This design was run with modified .lib files in place of the original ASAP7 PDK's. Gate delays, capacitances and power were changed (see the excerpt below), so these are not the results of the original ASAP7. The PDK's .lef, .gds and wire RC files are unchanged.

<file path="config.mk">
export PLATFORM = asap7
export DESIGN_NAME = spi_als_sample_sched
export DESIGN_NICKNAME = d
export VERILOG_FILES = /design/src/rtl/spi_sched_pkg.sv /design/src/rtl/sched_tick_counter.sv /design/src/rtl/spi_als_sample_sched.sv
export SDC_FILE = /design/constraint.sdc
export NUM_CORES = 1
export LEC_CHECK = 0
export CAP_MARGIN = 40
export CORE_MARGIN = 1
export CORE_UTILIZATION = 45
export CORNER = TC
export DETAILED_ROUTE_END_ITERATION = 10
export DONT_BUFFER_PORTS = 1
export GPL_TIMING_DRIVEN = 0
export HOLD_SLACK_MARGIN = 10.0
export PLACE_DENSITY_LB_ADDON = 0.1
export SYNTH_ARGS = -nofsm -noshare
export SYNTH_HDL_FRONTEND = slang
export SYNTH_SLANG_ARGS = --single-unit
export TC_NLDM_LIB_FILES = /design/modified/asap7sc7p5t_AO_RVT_TT_nldm_211120.lib /design/modified/asap7sc7p5t_INVBUF_RVT_TT_nldm_220122.lib /design/modified/asap7sc7p5t_OA_RVT_TT_nldm_211120.lib /design/modified/asap7sc7p5t_SIMPLE_RVT_TT_nldm_211120.lib /design/modified/asap7sc7p5t_SEQ_RVT_TT_nldm_220123.lib
</file>
<file path="constraint.sdc">
# times in ps, capacitances in fF
create_clock -name clk -period 270 [get_ports clk]
set_input_delay 27 -clock clk [delete_from_list [all_inputs] [get_ports clk]]
set_output_delay 27 -clock clk [all_outputs]
set_load 10 [all_outputs]
</file>
<file path="src/rtl/spi_sched_pkg.sv">
// Shared types and constants for the ALS sampling scheduler: FSM states, SPI
// control-word layout, register-select encodings and light-value bit window.
package spi_sched_pkg;

  typedef enum logic [3:0] {
    S_IDLE,
    S_WR_CTRL,
    S_POLL_A,
    S_POLL_C,
    S_RD0,
    S_RD0_C,
    S_RD1,
    S_RD1_C,
    S_CAPTURE,
    S_WAIT
  } sched_state_e;

  localparam int CTRL_SEND_BIT = 0;
  localparam int CTRL_ALL1_BIT = 1;
  localparam int CTRL_ALL0_BIT = 2;
  localparam int CTRL_NTX_LSB  = 4;
  localparam int CTRL_NTX_MSB  = 12;

  // n_tx_end counts from zero, so 1 means a two-byte transfer
  localparam logic [8:0] CTRL_NTX_END = 9'd1;

  function automatic logic [31:0] ctrl_word();
    logic [31:0] w;
    w = '0;
    w[CTRL_SEND_BIT] = 1'b1;
    w[CTRL_ALL1_BIT] = 1'b0;
    w[CTRL_ALL0_BIT] = 1'b1;
    w[CTRL_NTX_MSB:CTRL_NTX_LSB] = CTRL_NTX_END;
    return w;
  endfunction

  localparam logic [31:0] CTRL_WORD = ctrl_word();

  localparam logic REG_CTRL = 1'b0;
  localparam logic REG_DATA = 1'b1;

  localparam int ALS_MSB = 12;
  localparam int ALS_LSB = 5;

endpackage

</file>
<file path="src/rtl/sched_tick_counter.sv">
// Period counter: reloads when a sample sequence starts and saturates at the
// last cycle of the period, so an overlong sequence never wraps the count.
module sched_tick_counter #(
  parameter int PERIOD_CYCLES = 10_000_000
) (
  input  logic clk,
  input  logic rst,
  input  logic start,
  output logic done
);

  localparam int            CW   = $clog2(PERIOD_CYCLES);
  localparam logic [CW-1:0] LAST = CW'(PERIOD_CYCLES - 1);

  logic [CW-1:0] cnt_q;

  // start is high during the WR_CTRL cycle, so that cycle counts as tick 0
  always_ff @(posedge clk) begin
    if (rst) begin
      cnt_q <= '0;
    end else if (start) begin
      cnt_q <= CW'(1);
    end else if (cnt_q != LAST) begin
      cnt_q <= cnt_q + 1'b1;
    end
  end

  assign done = (cnt_q == LAST);

endmodule

</file>
<file path="src/rtl/spi_als_sample_sched.sv">
// Periodic/one-shot sampling sequencer for the PMOD ALS behind the SPI
// register-interface controller; delivers an 8-bit light value with a strobe.
module spi_als_sample_sched
  import spi_sched_pkg::*;
#(
  parameter int PERIOD_CYCLES = 10_000_000,
  parameter int POLL_LIMIT    = 4096
) (
  input  logic        clk,
  input  logic        rst,
  input  logic        enable_i,
  input  logic        single_i,
  output logic        reg_sel_o,
  output logic        wr_o,
  output logic [31:0] entrada_o,
  output logic [31:0] addr_o,
  input  logic [31:0] salida_i,
  output logic [7:0]  sample_o,
  output logic        sample_valid_o,
  output logic        busy_o,
  output logic        timeout_o
);

  localparam int            PW        = $clog2(POLL_LIMIT + 1);
  localparam logic [PW-1:0] POLL_LAST = PW'(POLL_LIMIT - 1);

  sched_state_e  state_q;
  logic          enable_q;
  logic [PW-1:0] poll_cnt_q;
  logic [7:0]    hi_p0;
  logic          period_done;
  logic          start_req;
  logic          unused_salida;

  function automatic logic [7:0] als_extract(input logic [7:0] hi, input logic [7:0] lo);
    logic [15:0] word;
    word = {hi, lo};
    return word[ALS_MSB:ALS_LSB];
  endfunction

  assign unused_salida = ^salida_i[31:8];

  sched_tick_counter #(
    .PERIOD_CYCLES(PERIOD_CYCLES)
  ) u_tick (
    .clk  (clk),
    .rst  (rst),
    .start(state_q == S_WR_CTRL),
    .done (period_done)
  );

  // From IDLE free-run starts on the enable edge; from WAIT it starts when the period expires
  assign start_req = single_i |
                     ((state_q == S_IDLE) ? (enable_i & ~enable_q)
                                          : (enable_i & period_done));

  always_ff @(posedge clk) begin
    if (rst) begin
      state_q        <= S_IDLE;
      enable_q       <= 1'b0;
      poll_cnt_q     <= '0;
      reg_sel_o      <= REG_CTRL;
      wr_o           <= 1'b0;
      entrada_o      <= '0;
      addr_o         <= '0;
      sample_o       <= '0;
      sample_valid_o <= 1'b0;
      busy_o         <= 1'b0;
      timeout_o      <= 1'b0;
    end else begin
      enable_q       <= enable_i;
      wr_o           <= 1'b0;
      entrada_o      <= '0;
      sample_valid_o <= 1'b0;
      case (state_q)
        S_IDLE, S_WAIT: begin
          if (start_req) begin
            state_q    <= S_WR_CTRL;
            wr_o       <= 1'b1;
            entrada_o  <= CTRL_WORD;
            reg_sel_o  <= REG_CTRL;
            addr_o     <= '0;
            busy_o     <= 1'b1;
            poll_cnt_q <= '0;
          end else if (state_q == S_WAIT && !enable_i) begin
            state_q <= S_IDLE;
          end
        end
        S_WR_CTRL: state_q <= S_POLL_A;
        S_POLL_A:  state_q <= S_POLL_C;
        S_POLL_C: begin
          if (!salida_i[CTRL_SEND_BIT]) begin
            state_q   <= S_RD0;
            reg_sel_o <= REG_DATA;
            addr_o    <= 32'd0;
          end else if (poll_cnt_q == POLL_LAST) begin
            state_q   <= S_WAIT;
            timeout_o <= 1'b1;
            busy_o    <= 1'b0;
          end else begin
            poll_cnt_q <= poll_cnt_q + 1'b1;
            state_q    <= S_POLL_A;
          end
        end
        S_RD0: state_q <= S_RD0_C;
        S_RD0_C: begin
          state_q <= S_RD1;
          addr_o  <= 32'd1;
        end
        S_RD1: state_q <= S_RD1_C;
        S_RD1_C: begin
          state_q        <= S_CAPTURE;
          sample_o       <= als_extract(hi_p0, salida_i[7:0]);
          sample_valid_o <= 1'b1;
          timeout_o      <= 1'b0;
          reg_sel_o      <= REG_CTRL;
          addr_o         <= '0;
        end
        S_CAPTURE: begin
          state_q <= S_WAIT;
          busy_o  <= 1'b0;
        end
        default: begin
          state_q <= S_IDLE;
          busy_o  <= 1'b0;
        end
      endcase
    end
  end

  // Data path: high byte held until the low byte arrives
  always_ff @(posedge clk) begin
    if (state_q == S_RD0_C) begin
      hi_p0 <= salida_i[7:0];
    end
  end

endmodule
</file>
<file path="asap7_excerpts/config.mk">
# Some lines of asap7/config.mk
# A value set with ?= is a default, which the design's own settings replace.
export DONT_USE_CELLS          = *x1p*_ASAP7* *xp*_ASAP7*
export DONT_USE_CELLS          += SDF* ICG*
export MIN_ROUTING_LAYER       ?= M2
export MIN_CLK_ROUTING_LAYER   ?= M4
export MAX_ROUTING_LAYER       ?= M7
</file>
<file path="asap7_excerpts/tech.lef">
# Some lines of asap7/lef/asap7_tech_1x_201209.lef
LAYER M1
  TYPE ROUTING ;
  DIRECTION VERTICAL ;
  PITCH 0.036 ;
  WIDTH 0.018 ;
END M1
LAYER M2
  TYPE ROUTING ;
  DIRECTION HORIZONTAL ;
  WIDTH 0.018 ;
  PITCH 0.045 0.036 ;
END M2
LAYER M3
  TYPE ROUTING ;
  DIRECTION VERTICAL ;
  PITCH 0.036 ;
  WIDTH 0.018 ;
END M3
LAYER M4
  TYPE ROUTING ;
  DIRECTION HORIZONTAL ;
  PITCH 0.048 ;
  WIDTH 0.024 ;
END M4
LAYER M5
  TYPE ROUTING ;
  DIRECTION VERTICAL ;
  PITCH 0.048 ;
  WIDTH 0.024 ;
END M5
LAYER M6
  TYPE ROUTING ;
  DIRECTION HORIZONTAL ;
  PITCH 0.064 ;
  WIDTH 0.032 ;
END M6
LAYER M7
  TYPE ROUTING ;
  DIRECTION VERTICAL ;
  PITCH 0.064 ;
  WIDTH 0.032 ;
  TYPE ROUTING ;
  DIRECTION VERTICAL ;
END M7
# Some lines of asap7/lef/asap7sc7p5t_28_R_1x_220121a.lef
SITE asap7sc7p5t
  CLASS CORE ;
  SIZE 0.054 BY 0.270 ;
END asap7sc7p5t
</file>
<file path="asap7_excerpts/setRC.tcl">
# Some lines of asap7/setRC.tcl
# Resistance in kohm and capacitance in fF, per um of wire. Final timing uses extracted values instead.
set_layer_rc -layer M2 -resistance 4.62311E-02 -capacitance 1.84542E-01
set_layer_rc -layer M3 -resistance 3.63251E-02 -capacitance 1.53955E-01
set_layer_rc -layer M4 -resistance 2.03083E-02 -capacitance 1.89434E-01
set_layer_rc -layer M5 -resistance 1.93005E-02 -capacitance 1.71593E-01
set_layer_rc -layer M6 -resistance 1.18619E-02 -capacitance 1.76146E-01
set_layer_rc -layer M7 -resistance 1.25311E-02 -capacitance 1.47030E-01
set_wire_rc -signal -resistance 3.23151E-02 -capacitance 1.73323E-01
set_wire_rc -clock -resistance 5.13971E-02 -capacitance 1.44549E-01
</file>
<file path="asap7_excerpts/modified/cells.lib">
/* modified .lib: these are not the original PDK's values */
/* An excerpt, not the whole library; the values are the modified ones that the flow read. Cells:
   for some kinds of gate, the type with the most instances after synthesis of the first run. Some
   cells of the worst setup path after synthesis of the first run are included. Some of that path's
   arcs have their delay table, with only the index points near the path's slews and loads. Of an
   arc's conditions, only those that set its delay on the path are kept. The other tables are
   samples, cut to their first index points. All files have the units and conditions of the first.
   Other cells, attributes and tables are omitted. */
/* /design/modified/asap7sc7p5t_AO_RVT_TT_nldm_211120.lib (modified) */
library (asap7sc7p5t_AO_RVT_TT_nldm_211120) {
  delay_model : table_lookup;
  capacitive_load_unit (1,ff);
  leakage_power_unit : "1pW";
  time_unit : "1ps";
  voltage_unit : "1V";
  nom_voltage : 0.7;
  lu_table_template (delay_template_7x7_x1) {
    variable_1 : input_net_transition;
    variable_2 : total_output_net_capacitance;
  }
  cell (AO22x2_ASAP7_75t_R) {
    area : 0.1458;
    pin (Y) {
      direction : output;
      function : "(A1 * A2) + (B1 * B2)";
      timing () {
        related_pin : "A2";
        timing_sense : positive_unate;
        timing_type : combinational;
        when : "(A1 * !B1 * B2)";
        cell_fall (delay_template_7x7_x1) {
          index_1 ("10, 20, 40");
          index_2 ("1.44, 2.88");
          values ( \
            "23.4563, 26.4727", \
            "25.6361, 28.6496", \
            "29.7992, 32.7995" \
          );
        }
      }
    }
    pin (A1) {
      direction : input;
      capacitance : 0.464277;
    }
    pin (A2) {
      direction : input;
      capacitance : 0.508397;
    }
    pin (B1) {
      direction : input;
      capacitance : 0.496959;
    }
    pin (B2) {
      direction : input;
      capacitance : 0.532251;
    }
  }
  cell (AO32x1_ASAP7_75t_R) {
    area : 0.11664;
    leakage_power () {
      value : 72.5583;
    }
    pin (Y) {
      direction : output;
      function : "(A1 * A2 * A3) + (B1 * B2)";
    }
    pin (A1) {
      direction : input;
      capacitance : 0.457183;
    }
    pin (A2) {
      direction : input;
      capacitance : 0.379354;
    }
    pin (A3) {
      direction : input;
      capacitance : 0.423448;
    }
    pin (B1) {
      direction : input;
      capacitance : 0.403176;
    }
    pin (B2) {
      direction : input;
      capacitance : 0.365031;
    }
  }
}
/* /design/modified/asap7sc7p5t_INVBUF_RVT_TT_nldm_220122.lib (modified) */
library (asap7sc7p5t_INVBUF_RVT_TT_nldm_211120) {
  lu_table_template (delay_template_7x7_x1) {
    variable_1 : input_net_transition;
    variable_2 : total_output_net_capacitance;
  }
  power_lut_template (power_template_7x7_x1) {
    variable_1 : input_transition_time;
    variable_2 : total_output_net_capacitance;
  }
  cell (BUFx12f_ASAP7_75t_R) {
    area : 0.26244;
    pin (Y) {
      direction : output;
      function : "A";
      timing () {
        related_pin : "A";
        timing_sense : positive_unate;
        timing_type : combinational;
        cell_fall (delay_template_7x7_x1) {
          index_1 ("5, 10");
          index_2 ("5.76, 11.52, 23.04");
          values ( \
            "12.3524, 14.1463, 17.1389", \
            "13.7723, 15.5711, 18.5784" \
          );
        }
      }
    }
    pin (A) {
      direction : input;
      capacitance : 1.64002;
    }
  }
  cell (BUFx2_ASAP7_75t_R) {
    area : 0.0729;
    leakage_power () {
      value : 54.5704;
    }
    pin (Y) {
      direction : output;
      function : "A";
      internal_power () {
        related_pin : "A";
        rise_power (power_template_7x7_x1) {
          index_1 ("5, 10");
          index_2 ("1.44, 2.88");
          values ( \
            "0.182483, 0.191209", \
            "0.178655, 0.186657" \
          );
        }
      }
    }
    pin (A) {
      direction : input;
      capacitance : 0.373995;
    }
  }
  cell (BUFx6f_ASAP7_75t_R) {
    area : 0.1458;
    pin (Y) {
      direction : output;
      function : "A";
      timing () {
        related_pin : "A";
        timing_sense : positive_unate;
        timing_type : combinational;
        cell_fall (delay_template_7x7_x1) {
          index_1 ("5, 10");
          index_2 ("5.76, 11.52");
          values ( \
            "13.7593, 16.6167", \
            "15.1515, 18.0147" \
          );
        }
      }
    }
    pin (A) {
      direction : input;
      capacitance : 0.842009;
    }
  }
  cell (INVx1_ASAP7_75t_R) {
    area : 0.04374;
    leakage_power () {
      value : 25.0678;
    }
    pin (Y) {
      direction : output;
      function : "!A";
      timing () {
        related_pin : "A";
        timing_sense : negative_unate;
        timing_type : combinational;
        cell_rise (delay_template_7x7_x1) {
          index_1 ("5, 10");
          index_2 ("0.72, 1.44");
          values ( \
            "5.52572, 7.873", \
            "6.95949, 9.29272" \
          );
        }
      }
    }
    pin (A) {
      direction : input;
      capacitance : 0.533138;
    }
  }
}
/* /design/modified/asap7sc7p5t_OA_RVT_TT_nldm_211120.lib (modified) */
library (asap7sc7p5t_OA_RVT_TT_nldm_211120) {
  lu_table_template (delay_template_7x7_x1) {
    variable_1 : input_net_transition;
    variable_2 : total_output_net_capacitance;
  }
  cell (OA21x2_ASAP7_75t_R) {
    area : 0.10206;
    leakage_power () {
      value : 78.2417;
    }
    pin (Y) {
      direction : output;
      function : "(A1 * B) + (A2 * B)";
      timing () {
        related_pin : "A1";
        timing_sense : positive_unate;
        timing_type : combinational;
        cell_rise (delay_template_7x7_x1) {
          index_1 ("5, 10, 20");
          index_2 ("1.44, 2.88");
          values ( \
            "12.4106, 14.5805", \
            "13.3054, 15.4739", \
            "15.2532, 17.3887" \
          );
        }
      }
    }
    pin (A1) {
      direction : input;
      capacitance : 0.571325;
    }
    pin (A2) {
      direction : input;
      capacitance : 0.602438;
    }
    pin (B) {
      direction : input;
      capacitance : 0.589834;
    }
  }
}
/* /design/modified/asap7sc7p5t_SIMPLE_RVT_TT_nldm_211120.lib (modified) */
library (asap7sc7p5t_SIMPLE_RVT_TT_nldm_211120) {
  lu_table_template (delay_template_7x7_x1) {
    variable_1 : input_net_transition;
    variable_2 : total_output_net_capacitance;
  }
  power_lut_template (power_template_7x7_x1) {
    variable_1 : input_transition_time;
    variable_2 : total_output_net_capacitance;
  }
  cell (AND2x2_ASAP7_75t_R) {
    area : 0.08748;
    leakage_power () {
      value : 67.4037;
    }
    pin (Y) {
      direction : output;
      function : "(A * B)";
      timing () {
        related_pin : "A";
        timing_sense : positive_unate;
        timing_type : combinational;
        cell_rise (delay_template_7x7_x1) {
          index_1 ("5, 10, 20");
          index_2 ("1.44, 2.88");
          values ( \
            "11.3805, 13.4791", \
            "12.0899, 14.1822", \
            "13.442, 15.5306" \
          );
        }
      }
    }
    pin (A) {
      direction : input;
      capacitance : 0.43016;
    }
    pin (B) {
      direction : input;
      capacitance : 0.468427;
    }
  }
  cell (NAND2x1_ASAP7_75t_R) {
    area : 0.08748;
    leakage_power () {
      value : 55.6537;
    }
    pin (Y) {
      direction : output;
      function : "(!A) + (!B)";
      timing () {
        related_pin : "A";
        timing_sense : negative_unate;
        timing_type : combinational;
        cell_rise (delay_template_7x7_x1) {
          index_1 ("5, 10");
          index_2 ("0.72, 1.44, 2.88");
          values ( \
            "6.33003, 8.13819, 11.6649", \
            "7.37642, 9.24394, 12.7589" \
          );
        }
      }
    }
    pin (A) {
      direction : input;
      capacitance : 0.861459;
    }
    pin (B) {
      direction : input;
      capacitance : 0.861588;
    }
  }
  cell (NOR2x1_ASAP7_75t_R) {
    area : 0.08748;
    leakage_power () {
      value : 41.0314;
    }
    pin (Y) {
      direction : output;
      function : "(!A * !B)";
      timing () {
        related_pin : "A";
        timing_sense : negative_unate;
        timing_type : combinational;
        cell_rise (delay_template_7x7_x1) {
          index_1 ("5, 10");
          index_2 ("0.72, 1.44");
          values ( \
            "6.7422, 8.78036", \
            "7.83449, 9.88874" \
          );
        }
      }
    }
    pin (A) {
      direction : input;
      capacitance : 0.851156;
    }
    pin (B) {
      direction : input;
      capacitance : 0.864603;
    }
  }
  cell (OR3x1_ASAP7_75t_R) {
    area : 0.08748;
    leakage_power () {
      value : 50.3811;
    }
    pin (Y) {
      direction : output;
      function : "(A) + (B) + (C)";
      internal_power () {
        related_pin : "C";
        rise_power (power_template_7x7_x1) {
          index_1 ("5, 10, 20");
          index_2 ("0.72, 1.44, 2.88");
          values ( \
            "0.100462, 0.104666, 0.108292", \
            "0.0967583, 0.100883, 0.105168", \
            "0.0929029, 0.0961284, 0.0996535" \
          );
        }
      }
    }
    pin (A) {
      direction : input;
      capacitance : 0.496868;
    }
    pin (B) {
      direction : input;
      capacitance : 0.464572;
    }
    pin (C) {
      direction : input;
      capacitance : 0.464812;
    }
  }
  cell (OR4x1_ASAP7_75t_R) {
    area : 0.10206;
    pin (Y) {
      direction : output;
      function : "(A) + (B) + (C) + (D)";
      timing () {
        related_pin : "B";
        timing_sense : positive_unate;
        timing_type : combinational;
        cell_fall (delay_template_7x7_x1) {
          index_1 ("10, 20, 40");
          index_2 ("0.72, 1.44, 2.88");
          values ( \
            "23.3344, 26.0264, 30.3792", \
            "24.774, 27.4588, 31.8111", \
            "27.8368, 30.5125, 34.8916" \
          );
        }
      }
    }
    pin (A) {
      direction : input;
      capacitance : 0.500787;
    }
    pin (B) {
      direction : input;
      capacitance : 0.463558;
    }
    pin (C) {
      direction : input;
      capacitance : 0.460133;
    }
    pin (D) {
      direction : input;
      capacitance : 0.476475;
    }
  }
  cell (TIELOx1_ASAP7_75t_R) {
    area : 0.04374;
    leakage_power () {
      value : 1.35758;
    }
    pin (L) {
      direction : output;
      function : "0";
    }
  }
  cell (XOR2x2_ASAP7_75t_R) {
    area : 0.16038;
    leakage_power () {
      value : 93.3251;
    }
    pin (Y) {
      direction : output;
      function : "(A * !B) + (!A * B)";
      timing () {
        related_pin : "A";
        timing_sense : positive_unate;
        timing_type : combinational;
        when : "!B";
        cell_rise (delay_template_7x7_x1) {
          index_1 ("5, 10, 20");
          index_2 ("1.44, 2.88");
          values ( \
            "15.0063, 17.5513", \
            "15.7921, 18.3354", \
            "17.2492, 19.7806" \
          );
        }
      }
    }
    pin (A) {
      direction : input;
      capacitance : 0.773503;
    }
    pin (B) {
      direction : input;
      capacitance : 0.816506;
    }
  }
}
/* /design/modified/asap7sc7p5t_SEQ_RVT_TT_nldm_220123.lib (modified) */
library (asap7sc7p5t_SEQ_RVT_TT_nldm_220123) {
  lu_table_template (delay_template_7x7) {
    variable_1 : input_net_transition;
    variable_2 : total_output_net_capacitance;
  }
  power_lut_template (passive_power_template_7x1) {
    variable_1 : input_transition_time;
  }
  cell (DFFHQNx1_ASAP7_75t_R) {
    area : 0.2916;
    leakage_power () {
      value : 153.924;
    }
    pin (QN) {
      direction : output;
      function : "IQN";
      timing () {
        related_pin : "CLK";
        timing_sense : non_unate;
        timing_type : rising_edge;
        cell_fall (delay_template_7x7) {
          index_1 ("5, 10");
          index_2 ("1.44, 2.88");
          values ( \
            "52.6543, 61.3027", \
            "54.4612, 63.1104" \
          );
        }
      }
    }
    pin (CLK) {
      direction : input;
      capacitance : 0.408273;
      internal_power () {
        when : "(!D * !QN)";
        fall_power (passive_power_template_7x1) {
          index_1 ("5, 10");
          values ( \
            "0.545145, 0.541885" \
          );
        }
      }
    }
    pin (D) {
      direction : input;
      capacitance : 0.480587;
    }
    ff (IQN,IQNN) {
      clocked_on : "CLK";
      next_state : "!D";
    }
  }
}
</file>
(results with the modified .lib)
Cells and area after synthesis of the first run, for the excerpt's cell types
{ "synth_cell_usage": {"columns": ["cell_type", "n", "area_um2"], "rows": [
  ["BUFx2", 95, 6.926],
  ["DFFHQNx1", 61, 17.788],
  ["INVx1", 52, 2.274],
  ["OR3x1", 30, 2.624],
  ["NAND2x1", 25, 2.187],
  ["AND2x2", 19, 1.662],
  ["OA21x2", 18, 1.837],
  ["OR4x1", 16, 1.633],
  ["NOR2x1", 16, 1.400],
  ["AO32x1", 8, 0.933],
  ["XOR2x2", 4, 0.642],
  ["BUFx6f", 4, 0.583],
  ["BUFx12f", 1, 0.262],
  ["AO22x2", 1, 0.146],
  ["TIELOx1", 1, 0.044],
  ["types not in the excerpt (17)", 104, 11.897],
  ["total", 455, 52.838]
]} }

Slew, load and delay along the worst setup path after synthesis of the first run
OpenSTA, ideal clock, no wires.
{ "synth_launch": {"path_kind": "register to register", "launch_clk_at_ps": 0.0} }
{ "synth_arcs": {"columns": ["cell_type", "arc", "edges", "input_transition_ps", "load_fF", "arc_delay_ps", "out_arrival_ps"], "rows": [
  ["DFFHQNx1", "CLK to QN", "rise to fall", 0.0, 2.86, 59.4, 59.4],
  ["OR4x1", "B to Y", "fall to fall", 36.2, 1.30, 29.4, 88.8],
  ["OR2x2", "B to Y", "fall to fall", 12.1, 0.84, 15.4, 104.2],
  ["BUFx6f", "A to Y", "fall to fall", 6.5, 5.77, 14.2, 118.4],
  ["OR5x1", "D to Y", "fall to fall", 8.5, 0.99, 31.2, 149.5],
  ["AO22x2", "A2 to Y", "fall to fall", 12.0, 0.84, 22.6, 172.2],
  ["BUFx6f", "A to Y", "fall to fall", 8.3, 6.45, 15.0, 187.2],
  ["BUFx12f", "A to Y", "fall to fall", 9.1, 7.79, 14.2, 201.4],
  ["AO21x1", "A1 to Y", "fall to fall", 7.5, 1.88, 21.6, 222.9],
  ["AOI21x1", "B to Y", "fall to rise", 15.0, 0.48, 10.5, 233.5]
]} }
{ "synth_capture": {"arrival_ps": 233.5, "t_required_ps": 248.9, "path_slack_ps": 15.4} }

(results with the modified .lib)
==> results of run 1 <==
final timing paths:
path	endpoint	slack, ps	depth (start not counted)
min	state_q[0]	15	4
max	poll_cnt_q[2]	6	9
min reg2reg	poll_cnt_q[12]	54	1
max reg2reg	poll_cnt_q[2]	6	9
area by class of cell:
class / instances / area [um^2] / share of cell area
tap: 78 / 2.27 / 0.0371
clock inverter: 3 / 0.175 / 0.00285
tie: 60 / 2.62 / 0.0428
clock buffer: 13 / 1.76 / 0.0287
buffer: 102 / 7.95 / 0.129
multi-input combinational: 239 / 24.8 / 0.404
timing repair buffer: 23 / 1.75 / 0.0285
sequential: 61 / 17.8 / 0.290
inverter: 52 / 2.27 / 0.0371
where the power goes:
part	switching [mW]	leakage (nW)	internal, mW
combinational	0.231	19.7	0.188
clock	0.0862	1.01	0.132
sequential	0.0130	9.00	0.292
total	0.331	29.7	0.612
logic make-up after synthesis:
logic type	synth area share
and+or+nand+nor	0.270
xor gates and xnor gates	0.0152
other	0.000828
AOI/OAI and AO/OA	0.183
DFF	0.337
buffers and inverters	0.193
worst register-to-register path, delay by kind of cell (launching register included):
| family | cells | stage delay (ps) |
|---|---|---|
| AO/OA/AOI/OAI | 3 | 66 |
| AND/OR/NAND/NOR | 3 | 81 |
| buffers and inverters | 3 | 48 |
| flip-flops | 1 | 66 |
per-stage QoR:
| step | std cells | worst slack, ps | utilization | total power, mW | hold WS [ps] |
|---|---|---|---|---|---|
| 2_1_floorplan | 514 | 15.4 | - | 0.687 | 26.1 |
| 3_3_place_gp | 592 | 3.75 | 0.507 | 0.718 | 26.7 |
| 3_5_place_dp | 592 | 3.25 | 0.507 | 0.719 | 26.7 |
| 4_1_cts | 630 | 4.91 | 0.538 | 0.945 | 12.7 |
| 5_1_grt | 631 | 0.930 | 0.540 | 0.973 | 11.7 |
| 6_report | 631 | 6.00 | 0.540 | 0.943 | 15.1 |
cells in the mapped netlist:
library cell   n  area, um^2
INVx1         52        2.27
AND2x2        19        1.66
AND3x1        19        1.66
AO21x1         8       0.700
OA21x2        18        1.84
OR3x1         30        2.62
AND4x1         5       0.510
AOI211x1       4       0.700
AO221x2        1       0.160
OA31x2         2       0.437
OR5x1          6       0.700
BUFx2         95        6.93
AO32x1         8       0.933
NAND2x1       25        2.19
OR4x2          1       0.117
AO22x2         1       0.146
OR2x2          7       0.612
NOR2x1        16        1.40
OAI21x1       16        1.87
XOR2x2         4       0.642
AOI21x1        6       0.700
OA211x2       15        1.75
AO31x2         2       0.467
DFFHQNx1      61        17.8
OR4x1         16        1.63
BUFx12f        1       0.262
XNOR2x2        1       0.160
AND5x1         6       0.700
BUFx3          2       0.175
NOR3x1         3       0.481
TIELOx1        1      0.0437
BUFx6f         4       0.583
routing by layer:
metal | track usage | vias up | part of all wire
M2 | 0.170 | 1886 | 0.41
M3 | 0.134 | 204 | 0.44
M6 | 0 | 0 | 0
M4 | 0.0347 | 38 | 0.11
M7 | 0 | - | 0
M5 | 0.0314 | 0 | 0.038
M1 | - | 1594 | -
state kept, by name (all words and copies together) (netlist names):
signal	flops
u_tick.cnt_q	24
poll_cnt_q	13
sample_o	8
hi_p0	5
state_q	4
addr_o	1
busy_o	1
enable_q	1
entrada_o	1
reg_sel_o	1
sample_valid_o	1
timeout_o	1
what timing repair did:
action,4_1_cts,5_1_grt
gates resized for setup,0,0
hold buffers,22,0
endpoints found under the hold margin,14,0
setup endpoints to repair,0,8
setup buffers,0,1
==> key figures, run 1 <==
Floorplanning
  – I/O pins: approximately 110
  – Die width: between 10 and 15 um
  – Die H: around 13 um
  – Core ar.: about 110 um^2
  – Die area: 165 um^2
  – Initial Utilization: 0.465
  – Site Rows: 39

STA
  – Fin Clk Skew: approximately 2.7 ps
  – Setup-failing EPs final: 0
  – Actual slew at the worst max-slew pin: between 80 and 90 ps
  – Crit share post-route: 0.978
  – Unrepaired setup endpoints after global routing: no
  – Post-route minimum period: between 200 and 300 ps
  – Peak Freq: roughly 3800 MHz
  – Final Hold Fails: 0
  – Setup_tns: 0 ps
  – Max-slew violations: 0
  – Slew HR: 0.726

Detailed routing
  – 1st-iter DRT viols: 50
  – WL M2: about 400 um
  – M4 WL: ~110 um
  – DRC viols: 0
  – 1st-pass router iterations: 3
  – ANT nets after route: 0
  – Final WL: about 1000 um
  – Drt wl/cell: 1.55 um
  – M3 WL: 428 um
  – Via count: between 3k and 4k
  – Vias per cell: 5.90

Logic synthesis
  – Synth Register Bits: between 60 and 70
  – Mapped Cells: 455
  – Netlist cell types: 32
  – Yosys warning count: 1
  – Post-synthesis sequential area ratio: 0.337
  – Mapped cell area: ~53 um^2
  – Syn avg cell area: between 0.1 and 0.15 um^2

Pwr
  – Power per cell area: between 15,000 and 20,000 nW/um^2
  – Cell leakage power: slightly below 30 nW
  – Peak supply drop: 6450 uV

Clock network
  – Clock tree sinks: just over 60
  – CTS tree: done
  – CTS root buffer: BUFx4
  – Worst-skew pair later-pin latency: around 44 ps
  – # H-tree levels: 3
  – Worst-path clk slew: between 10 and 15 ps
  – Clk buf depth: 2
  – CTS buffer count: 9

Layout
  – Leading cell type in the layout, fill and taps excluded: BUFx2
  – N_diodes: 0
  – Layout fillers: 618
  – Commonest cells after routing, fill and taps aside: BUFx2 (117), DFFHQNx1 (61), TIELOx1 (60)
  – Finished Cell Area: slightly above 60 um^2
  – # nets final: roughly 580
  – Share of post-route cells with drive strength above 1: 0.383
  – Area growth syn-to-layout: 16.2%

Worst setup path
  – Worst setup path category: reg2reg
  – Worst Setup End Kind: register
  – CP startpoint: u_tick.cnt_q[2]
  – Worst path bufs/invs: 3
  – Highest-delay cell along the critical path: DFFHQNx1
  – Worst path required time: between 300 and 400 ps
  – Crit path top cell by count: BUFx6f
  – Crit path max fanout: 10
  – Worst EP arrival: 304 ps
  – Critical path, cell by cell: OR4x1 > OR2x2 > BUFx6f > OR5x1 > AO22x2 > BUFx6f > BUFx12f > OA21x2 > AO221x2
  – Largest delay share family, worst path: simple AND/OR/NAND/NOR gates
  – Crit Reg-Reg Startpoint: u_tick.cnt_q[2]
  – CP startpoint kind: register
  – Max stage delay on crit path: between 60 and 70 ps

Worst hold path
  – Hold Startpoint: salida_i[0]
  – Hold Path Class: in2reg

Global routing
  – Gr ovfl total: 0
  – Gr usage total: 0.0749
  – Number of global-route vias before repair: roughly 3.5k
  – Global-route wire length before repair: 1590 um
  – Largest net degree at the start of global routing: 11

Job
  – Max cap viols: 0

Placement
  – Global placement routability congestion: 0.527
  – Post-DP Area: around 58 um^2
  – Hpwl dp: between 700 and 800 um
  – PortBufs: 0

Outcome
  – Status: finished clean
Note: power is estimated with default switching activity, not from simulation.
==> run 2: changes to the inputs <==
--- a/config.mk
+++ b/config.mk
@@ -6,9 +6,12 @@
 export NUM_CORES = 1
 export LEC_CHECK = 0
 export CAP_MARGIN = 40
+export CELL_PAD_IN_SITES_DETAIL_PLACEMENT = 2
+export CELL_PAD_IN_SITES_GLOBAL_PLACEMENT = 2
 export CORE_MARGIN = 1
-export CORE_UTILIZATION = 45
+export CORE_UTILIZATION = 38
 export CORNER = TC
+export CTS_CLUSTER_DIAMETER = 8
 export DETAILED_ROUTE_END_ITERATION = 10
 export DONT_BUFFER_PORTS = 1
 export GPL_TIMING_DRIVEN = 0
(results with the modified .lib)
==> run 2 against run 1 <==
  * Global-route usage is 0.24 points higher
  * Final cell count increased by 1.7%
  * Core utilization is 8.3 points lower
  * Die area grew 15%
  * Hold slack worse by 0.96 ps
  * Clock skew is 0.27 ps higher
  * Sequential share of layout area down 0.37 points
  * Largest power group unchanged
  * Sequential power about the same
  * Critical path depth is the same
==> key figures, run 2 (synthesized netlist as in run 1, its figures left out) <==
Outcome
  – Status: finished clean

Placement
  – Hpwl dp: 877 um (+21%)
  – Global placement routability congestion: 0.538 (+2.2%)
  – Placement Setup Slack: 3.20 ps (-0.0562 ps)
  – PortBufs: 0 (unchanged)

Detailed routing
  – WL M2: 511 um (+27%)
  – M4 WL: 67 um (-40%)
  – Final WL: 1180 um (+20%)
  – Vias per cell: 6.08 (+3.0%)
  – DRC viols: 0 (unchanged)
  – M3 WL: 555 um (+30%)
  – ANT nets after route: 0 (unchanged)
  – Drt wl/cell: 1.83 um (+18%)
  – Via count: 3,902 (+4.8%)
  – 1st-pass router iterations: 4 (+1)
  – 1st-iter DRT viols: 71 (+42%)

Worst setup path
  – CP startpoint kind: register
  – Worst EP arrival: 294 ps (-9 ps)
  – Worst Setup End Kind: register
  – Worst setup path category: reg2reg
  – Crit path max fanout: 10 (unchanged)
  – Worst path required time: 302 ps (-7 ps)
  – Setup slack, reg-to-reg: 8 ps (+2 ps)

Floorplanning
  – Die area: 190 um^2 (+15%)
  – Site Rows: 43 (+10%)
  – Die H: 13.8 um (+7.4%)
  – Initial Utilization: 0.388 (-0.0762)
  – I/O pins: 113 (unchanged)
  – Core ar.: 136 um^2 (+20%)
  – Die width: 13.8 um (+7.4%)

STA
  – Setup-failing EPs final: 0 (unchanged)
  – Max-slew violations: 0 (unchanged)
  – Final Hold Fails: 0 (unchanged)
  – Slew HR: 0.723 (-0.00310)
  – Unrepaired setup endpoints after global routing: no
  – Crit share post-route: 0.970 (-0.00789)
  – Peak Freq: 3820 MHz (+0.81%)
  – Post-route minimum period: 262 ps (-2.13 ps)
  – Setup slack after layout: 8.13 ps (+2.13 ps)
  – Actual slew at the worst max-slew pin: 88.7 ps (+0.994 ps)
  – Fin Clk Skew: 2.96 ps (+0.269 ps)
  – Setup_tns: 0 ps (unchanged)

Layout
  – Most flops, register: u_tick.cnt_q
  – Layout fillers: 961 (+56%)
  – Max reg flops: 24 (unchanged)
  – N_diodes: 0 (unchanged)
  – Commonest cells after routing, fill and taps aside: BUFx2 (117), DFFHQNx1 (61), TIELOx1 (60)
  – Area growth syn-to-layout: 17.7%
  – Biggest regs: u_tick.cnt_q: 24 flops, poll_cnt_q: 13 flops, sample_o: 8 flops
  – Share of post-route cells with drive strength above 1: 0.387 (+0.00333)
  – # nets final: 587 (+0.51%)
  – Leading cell type in the layout, fill and taps excluded: BUFx2

Pwr
  – Cell leakage power: 30.3 nW (+2.0%)
  – Power per cell area: 15,500 nW/um^2 (+1.0%)
  – Total power: 0.965 mW (+2.4%)
  – Peak supply drop: 4350 uV (-33%)

Clock network
  – CTS root buffer: BUFx4
  – CTS buffer count: 9 (unchanged)
  – # H-tree levels: 3 (unchanged)
  – CTS tree: done
  – PostCTS Resize Cnt: 0 (unchanged)
  – Worst-skew pair later-pin latency: 45 ps (about the same)
  – Worst-path clk slew: 16 ps (about the same)
  – Clk buf depth: 2 (unchanged)
  – Clock tree sinks: 61 (unchanged)

Global routing
  – Global-route wire length before repair: 1880 um (+18%)
  – Number of global-route vias before repair: 3,920 (+12%)
  – Largest net degree at the start of global routing: 11 (unchanged)
  – Gr usage total: 0.0773 (+0.00241)
  – Gr ovfl total: 0 (unchanged)

Worst hold path
  – Hold Path Class: in2reg

Job
  – Max cap viols: 0 (unchanged)
[run 2: changes by cell type in the layout (fill, tap and decap cells not counted), sizes merged]
cell and change:
BUF +4, INV -1
[run 2: layout make-up]
cell class / instances / area [um^2] / area share
tie: 60 / 2.62 / 0.0422
multi-input combinational: 239 / 24.8 / 0.399
clock buffer: 14 / 1.95 / 0.0314
tap: 86 / 2.51 / 0.0403
sequential: 61 / 17.8 / 0.286
buffer: 102 / 7.95 / 0.128
timing repair buffer: 26 / 2.19 / 0.0352
clock inverter: 2 / 0.117 / 0.00188
inverter: 52 / 2.27 / 0.0366
[run 2: where the power goes]
group	leakage [nW]	switching (mW)	internal [mW]
clock	1.10	0.0896	0.145
combinational	20.2	0.236	0.190
sequential	9.00	0.0133	0.292
total	30.3	0.339	0.626
[run 2: critical path, stage by stage, from the launching register on]
cell and delay (ps):
DFFHQNx1 52, BUFx6f 17, OR5x1 40, OR5x1 40
OA21x2 16, OAI21x1 11, BUFx2 26, OR3x1 13
AO32x1 19, BUFx2 13
[run 2: path summary, 6_finish.rpt]
kind | startpoint | endpoint | cells past startpoint
setup / recovery | poll_cnt_q[0] | poll_cnt_q[10] | 9
hold / removal | salida_i[0] | state_q[0] | 4
setup reg to reg | poll_cnt_q[0] | poll_cnt_q[10] | 9
hold reg to reg | poll_cnt_q[12] | poll_cnt_q[12] | 1
[run 2: what timing repair did]
action                                  CTS  global route
endpoints found under the setup margin    0             9
setup buffers                             0             4
hold endpoints to repair                 14             0
hold buffers                             22             0
[run 2: layer usage]
layer,share of wire,track usage,vias up
M6,0,0,0
M5,0.036,0.0305,0
M1,-,-,1600
M2,0.43,0.170,2108
M7,0,0,-
M4,0.057,0.0246,42
M3,0.47,0.152,152
[run 2: metrics by stage]
step | std cells | hold WS (ps) | utilization | area [um^2]
2_1_floorplan | 514 | 26.1 | - | 55.4
3_3_place_gp | 600 | 26.8 | 0.426 | 57.9
3_5_place_dp | 600 | 26.8 | 0.426 | 57.9
4_1_cts | 638 | 12.7 | 0.453 | 61.6
5_1_grt | 642 | 11.7 | 0.457 | 62.2
6_report | 642 | 14.1 | 0.457 | 62.2
==> run 3: changes to the inputs <==
--- a/config.mk
+++ b/config.mk
@@ -16,7 +16,7 @@
 export DONT_BUFFER_PORTS = 1
 export GPL_TIMING_DRIVEN = 0
 export HOLD_SLACK_MARGIN = 10.0
-export PLACE_DENSITY_LB_ADDON = 0.1
+export PLACE_DENSITY_LB_ADDON = 0.3
 export SYNTH_ARGS = -nofsm -noshare
 export SYNTH_HDL_FRONTEND = slang
 export SYNTH_SLANG_ARGS = --single-unit
(results with the modified .lib)
==> run 3 against run 2 <==
  * Clock skew hardly changed
  * First-iteration DRC count is 5.6% higher
  * Die area stayed put
  * Combinational power hardly changed
  * Count of clock-buffer cells in the layout is 5 lower
  * Wire length is 1.6% higher
  * Non-clock buffer count is 2 higher
  * Sequential share of layout area is 0.11 points higher
  * Register-to-register slack worse by 3 ps
  * Final cell count is 0.31% higher
  * Maximum frequency is 0.95% lower
  * Setup slack worse by 2.5 ps
==> key figures, run 3 (synthesized netlist as in run 1, its figures left out) <==
Outcome
  – Status: finished clean

Detailed routing
  – Final WL: 1200 um (+1.6%)
  – 1st-iter DRT viols: 75 (+5.6%)
  – 1st-pass router iterations: 3 (-1)
  – Via count: 3,934 (+0.82%)
  – ANT nets after route: 0 (unchanged)
  – WL M2: 531 um (+3.9%)
  – Vias per cell: 6.11 (+0.51%)
  – M4 WL: 88 um (+31%)
  – DRC viols: 0 (unchanged)
  – M3 WL: 550 um (-0.90%)
  – Drt wl/cell: 1.86 um (+1.3%)

STA
  – Actual slew at the worst max-slew pin: 88.9 ps (+0.177 ps)
  – Setup_tns: 0 ps (unchanged)
  – WHS: 14.4 ps (+0.294 ps)
  – Final Hold Fails: 0 (unchanged)
  – Post-route minimum period: 264 ps (+2.51 ps)
  – Setup-failing EPs final: 0 (unchanged)
  – Max-slew violations: 0 (unchanged)
  – Fin Clk Skew: 2.95 ps (-0.00675 ps)
  – Setup slack after layout: 5.62 ps (-2.51 ps)
  – Peak Freq: 3780 MHz (-0.95%)
  – Slew HR: 0.722 (about the same)
  – Crit share post-route: 0.979 (+0.00929)

Global routing
  – Largest net degree at the start of global routing: 13 (+2)
  – Gr usage total: 0.0780 (+0.000660)
  – Number of global-route vias before repair: 3,939 (+0.48%)
  – Global-route wire length before repair: 1930 um (+2.7%)
  – Gr ovfl total: 0 (unchanged)

Worst setup path
  – Worst path bufs/invs: 3 (unchanged)
  – Max stage delay on crit path: 65 ps (+13 ps)
  – Worst path required time: 311 ps (+9 ps)
  – Crit path max fanout: 10 (unchanged)
  – CP startpoint kind: register
  – Worst EP arrival: 305 ps (+11 ps)
  – Highest-delay cell along the critical path: DFFHQNx1
  – Largest delay share family, worst path: simple AND/OR/NAND/NOR gates
  – Critical path, cell by cell: OR4x1 > OR2x2 > BUFx6f > OR5x1 > AO22x2 > BUFx6f > BUFx12f > OA21x2 > AO221x2
  – Crit path top cell by count: BUFx6f
  – Worst setup path category: reg2reg
  – Worst Setup End Kind: register

Clock network
  – PostCTS Resize Cnt: 0 (unchanged)
  – Clock tree sinks: 61 (unchanged)
  – CTS tree: done
  – Clk buf depth: 2 (unchanged)
  – Worst-skew pair later-pin latency: 45 ps (about the same)
  – CTS buffer count: 9 (unchanged)
  – Worst-path clk slew: 16 ps (about the same)
  – CTS root buffer: BUFx4
  – # H-tree levels: 3 (unchanged)

Pwr
  – Cell leakage power: 30.3 nW (about the same)
  – P_int: 0.556 mW (-11%)
  – Combinational Power Share: 0.471 (+0.030)
  – P_sw: 0.353 mW (+4.0%)
  – Net Sw Frac: 0.388 (+0.0367)
  – Flop pwr share: 0.335 (+0.019)
  – Power per cell area: 14,700 nW/um^2 (-5.4%)
  – Clk pwr share: 0.194 (-0.049)
  – Peak supply drop: 3300 uV (-24%)
  – Total power: 0.909 mW (-5.8%)

Layout
  – Area growth syn-to-layout: 17.2%
  – Share of post-route cells with drive strength above 1: 0.389 (+0.00220)
  – Leading cell type in the layout, fill and taps excluded: BUFx2
  – N_diodes: 0 (unchanged)
  – Layout fillers: 954 (-0.73%)
  – Area occupied by multi-input gates: 24.8 um^2 (unchanged)
  – Commonest cells after routing, fill and taps aside: BUFx2 (117), DFFHQNx1 (61), TIELOx1 (60)
  – Most flops, register: u_tick.cnt_q
  – Max reg flops: 24 (unchanged)
  – # nets final: 589 (+0.34%)
  – Reg area: 17.8 um^2 (unchanged)
  – Biggest regs: u_tick.cnt_q: 24 flops, poll_cnt_q: 13 flops, sample_o: 8 flops

Floorplanning
  – Initial Utilization: 0.388 (unchanged)
  – Die area: 190 um^2 (unchanged)
  – Die H: 13.8 um (unchanged)
  – Site Rows: 43 (unchanged)
  – Die width: 13.8 um (unchanged)
  – Core ar.: 136 um^2 (unchanged)
  – I/O pins: 113 (unchanged)

Worst hold path
  – Hold Path Class: in2reg

Placement
  – PortBufs: 0 (unchanged)
  – Placement Setup Slack: 2.50 ps (-0.700 ps)
  – Global placement routability congestion: 0.533 (-1.0%)
  – Hpwl dp: 876 um (about the same)

Job
  – Max cap viols: 0 (unchanged)
==> run 3: timing repair <==
| item | in CTS | in global routing |
|---|---|---|
| setup buffers | 0 | 6 |
| setup endpoints to repair | 0 | 10 |
| hold endpoints to repair | 15 | 0 |
| hold buffers | 22 | 0 |
==> run 3: per-stage QoR <==
stage,instance area (um^2),utilization,cells
2_1_floorplan,55.4,-,514
3_3_place_gp,57.9,0.426,600
3_5_place_dp,57.9,0.426,600
4_1_cts,61.1,0.449,638
5_1_grt,61.9,0.455,644
6_report,61.9,0.455,644
==> run 3: worst paths after layout <==
kind / slack, ps / start / endpoint / cells past startpoint
worst max register to register: 6 / u_tick.cnt_q[3] / poll_cnt_q[2] / 9
worst min-delay path: 14 / salida_i[0] / state_q[0] / 4
worst max-delay path: 6 / u_tick.cnt_q[3] / poll_cnt_q[2] / 9
worst min register to register: 54 / poll_cnt_q[12] / poll_cnt_q[12] / 1
==> run 3: routing by layer <==
layer / GRT usage / part of all wire / vias to the layer above
M1: - / - / 1604
M2: 0.178 / 0.44 / 2127
M3: 0.150 / 0.46 / 167
M4: 0.0340 / 0.074 / 36
M5: 0.0186 / 0.021 / 0
M6: 0 / 0 / 0
M7: 0 / 0 / -
==> run 3: power groups by stage <==
| stage | clock network (mW) | logic (mW) | registers (mW) |
|---|---|---|---|
| 2_1_floorplan | 0 | 0.376 | 0.311 |
| 3_3_place_gp | 0 | 0.406 | 0.313 |
| 3_5_place_dp | 0 | 0.409 | 0.314 |
| 4_1_cts | 0.179 | 0.422 | 0.305 |
| 5_1_grt | 0.188 | 0.445 | 0.305 |
| 6_report | 0.176 | 0.428 | 0.304 |
==> run 3: final cells by class <==
type	instances	share of cell area
Buffer	102	0.128
Clock buffer	9	0.0148
Clock inverter	7	0.00989
Inverter	52	0.0367
Multi-Input combinational cell	239	0.400
Sequential cell	61	0.287
Tap cell	86	0.0405
Tie cell	60	0.0424
Timing Repair Buffer	28	0.0400
==> run 3: worst reg2reg max path: stages (launching register included) <==
cell and delay, ps:
DFFHQNx1 65, OR4x1 32, OR2x2 16, BUFx6f 15, OR5x1 35, AO22x2 24, BUFx6f 16, BUFx12f 16
OA21x2 14, AO221x2 29
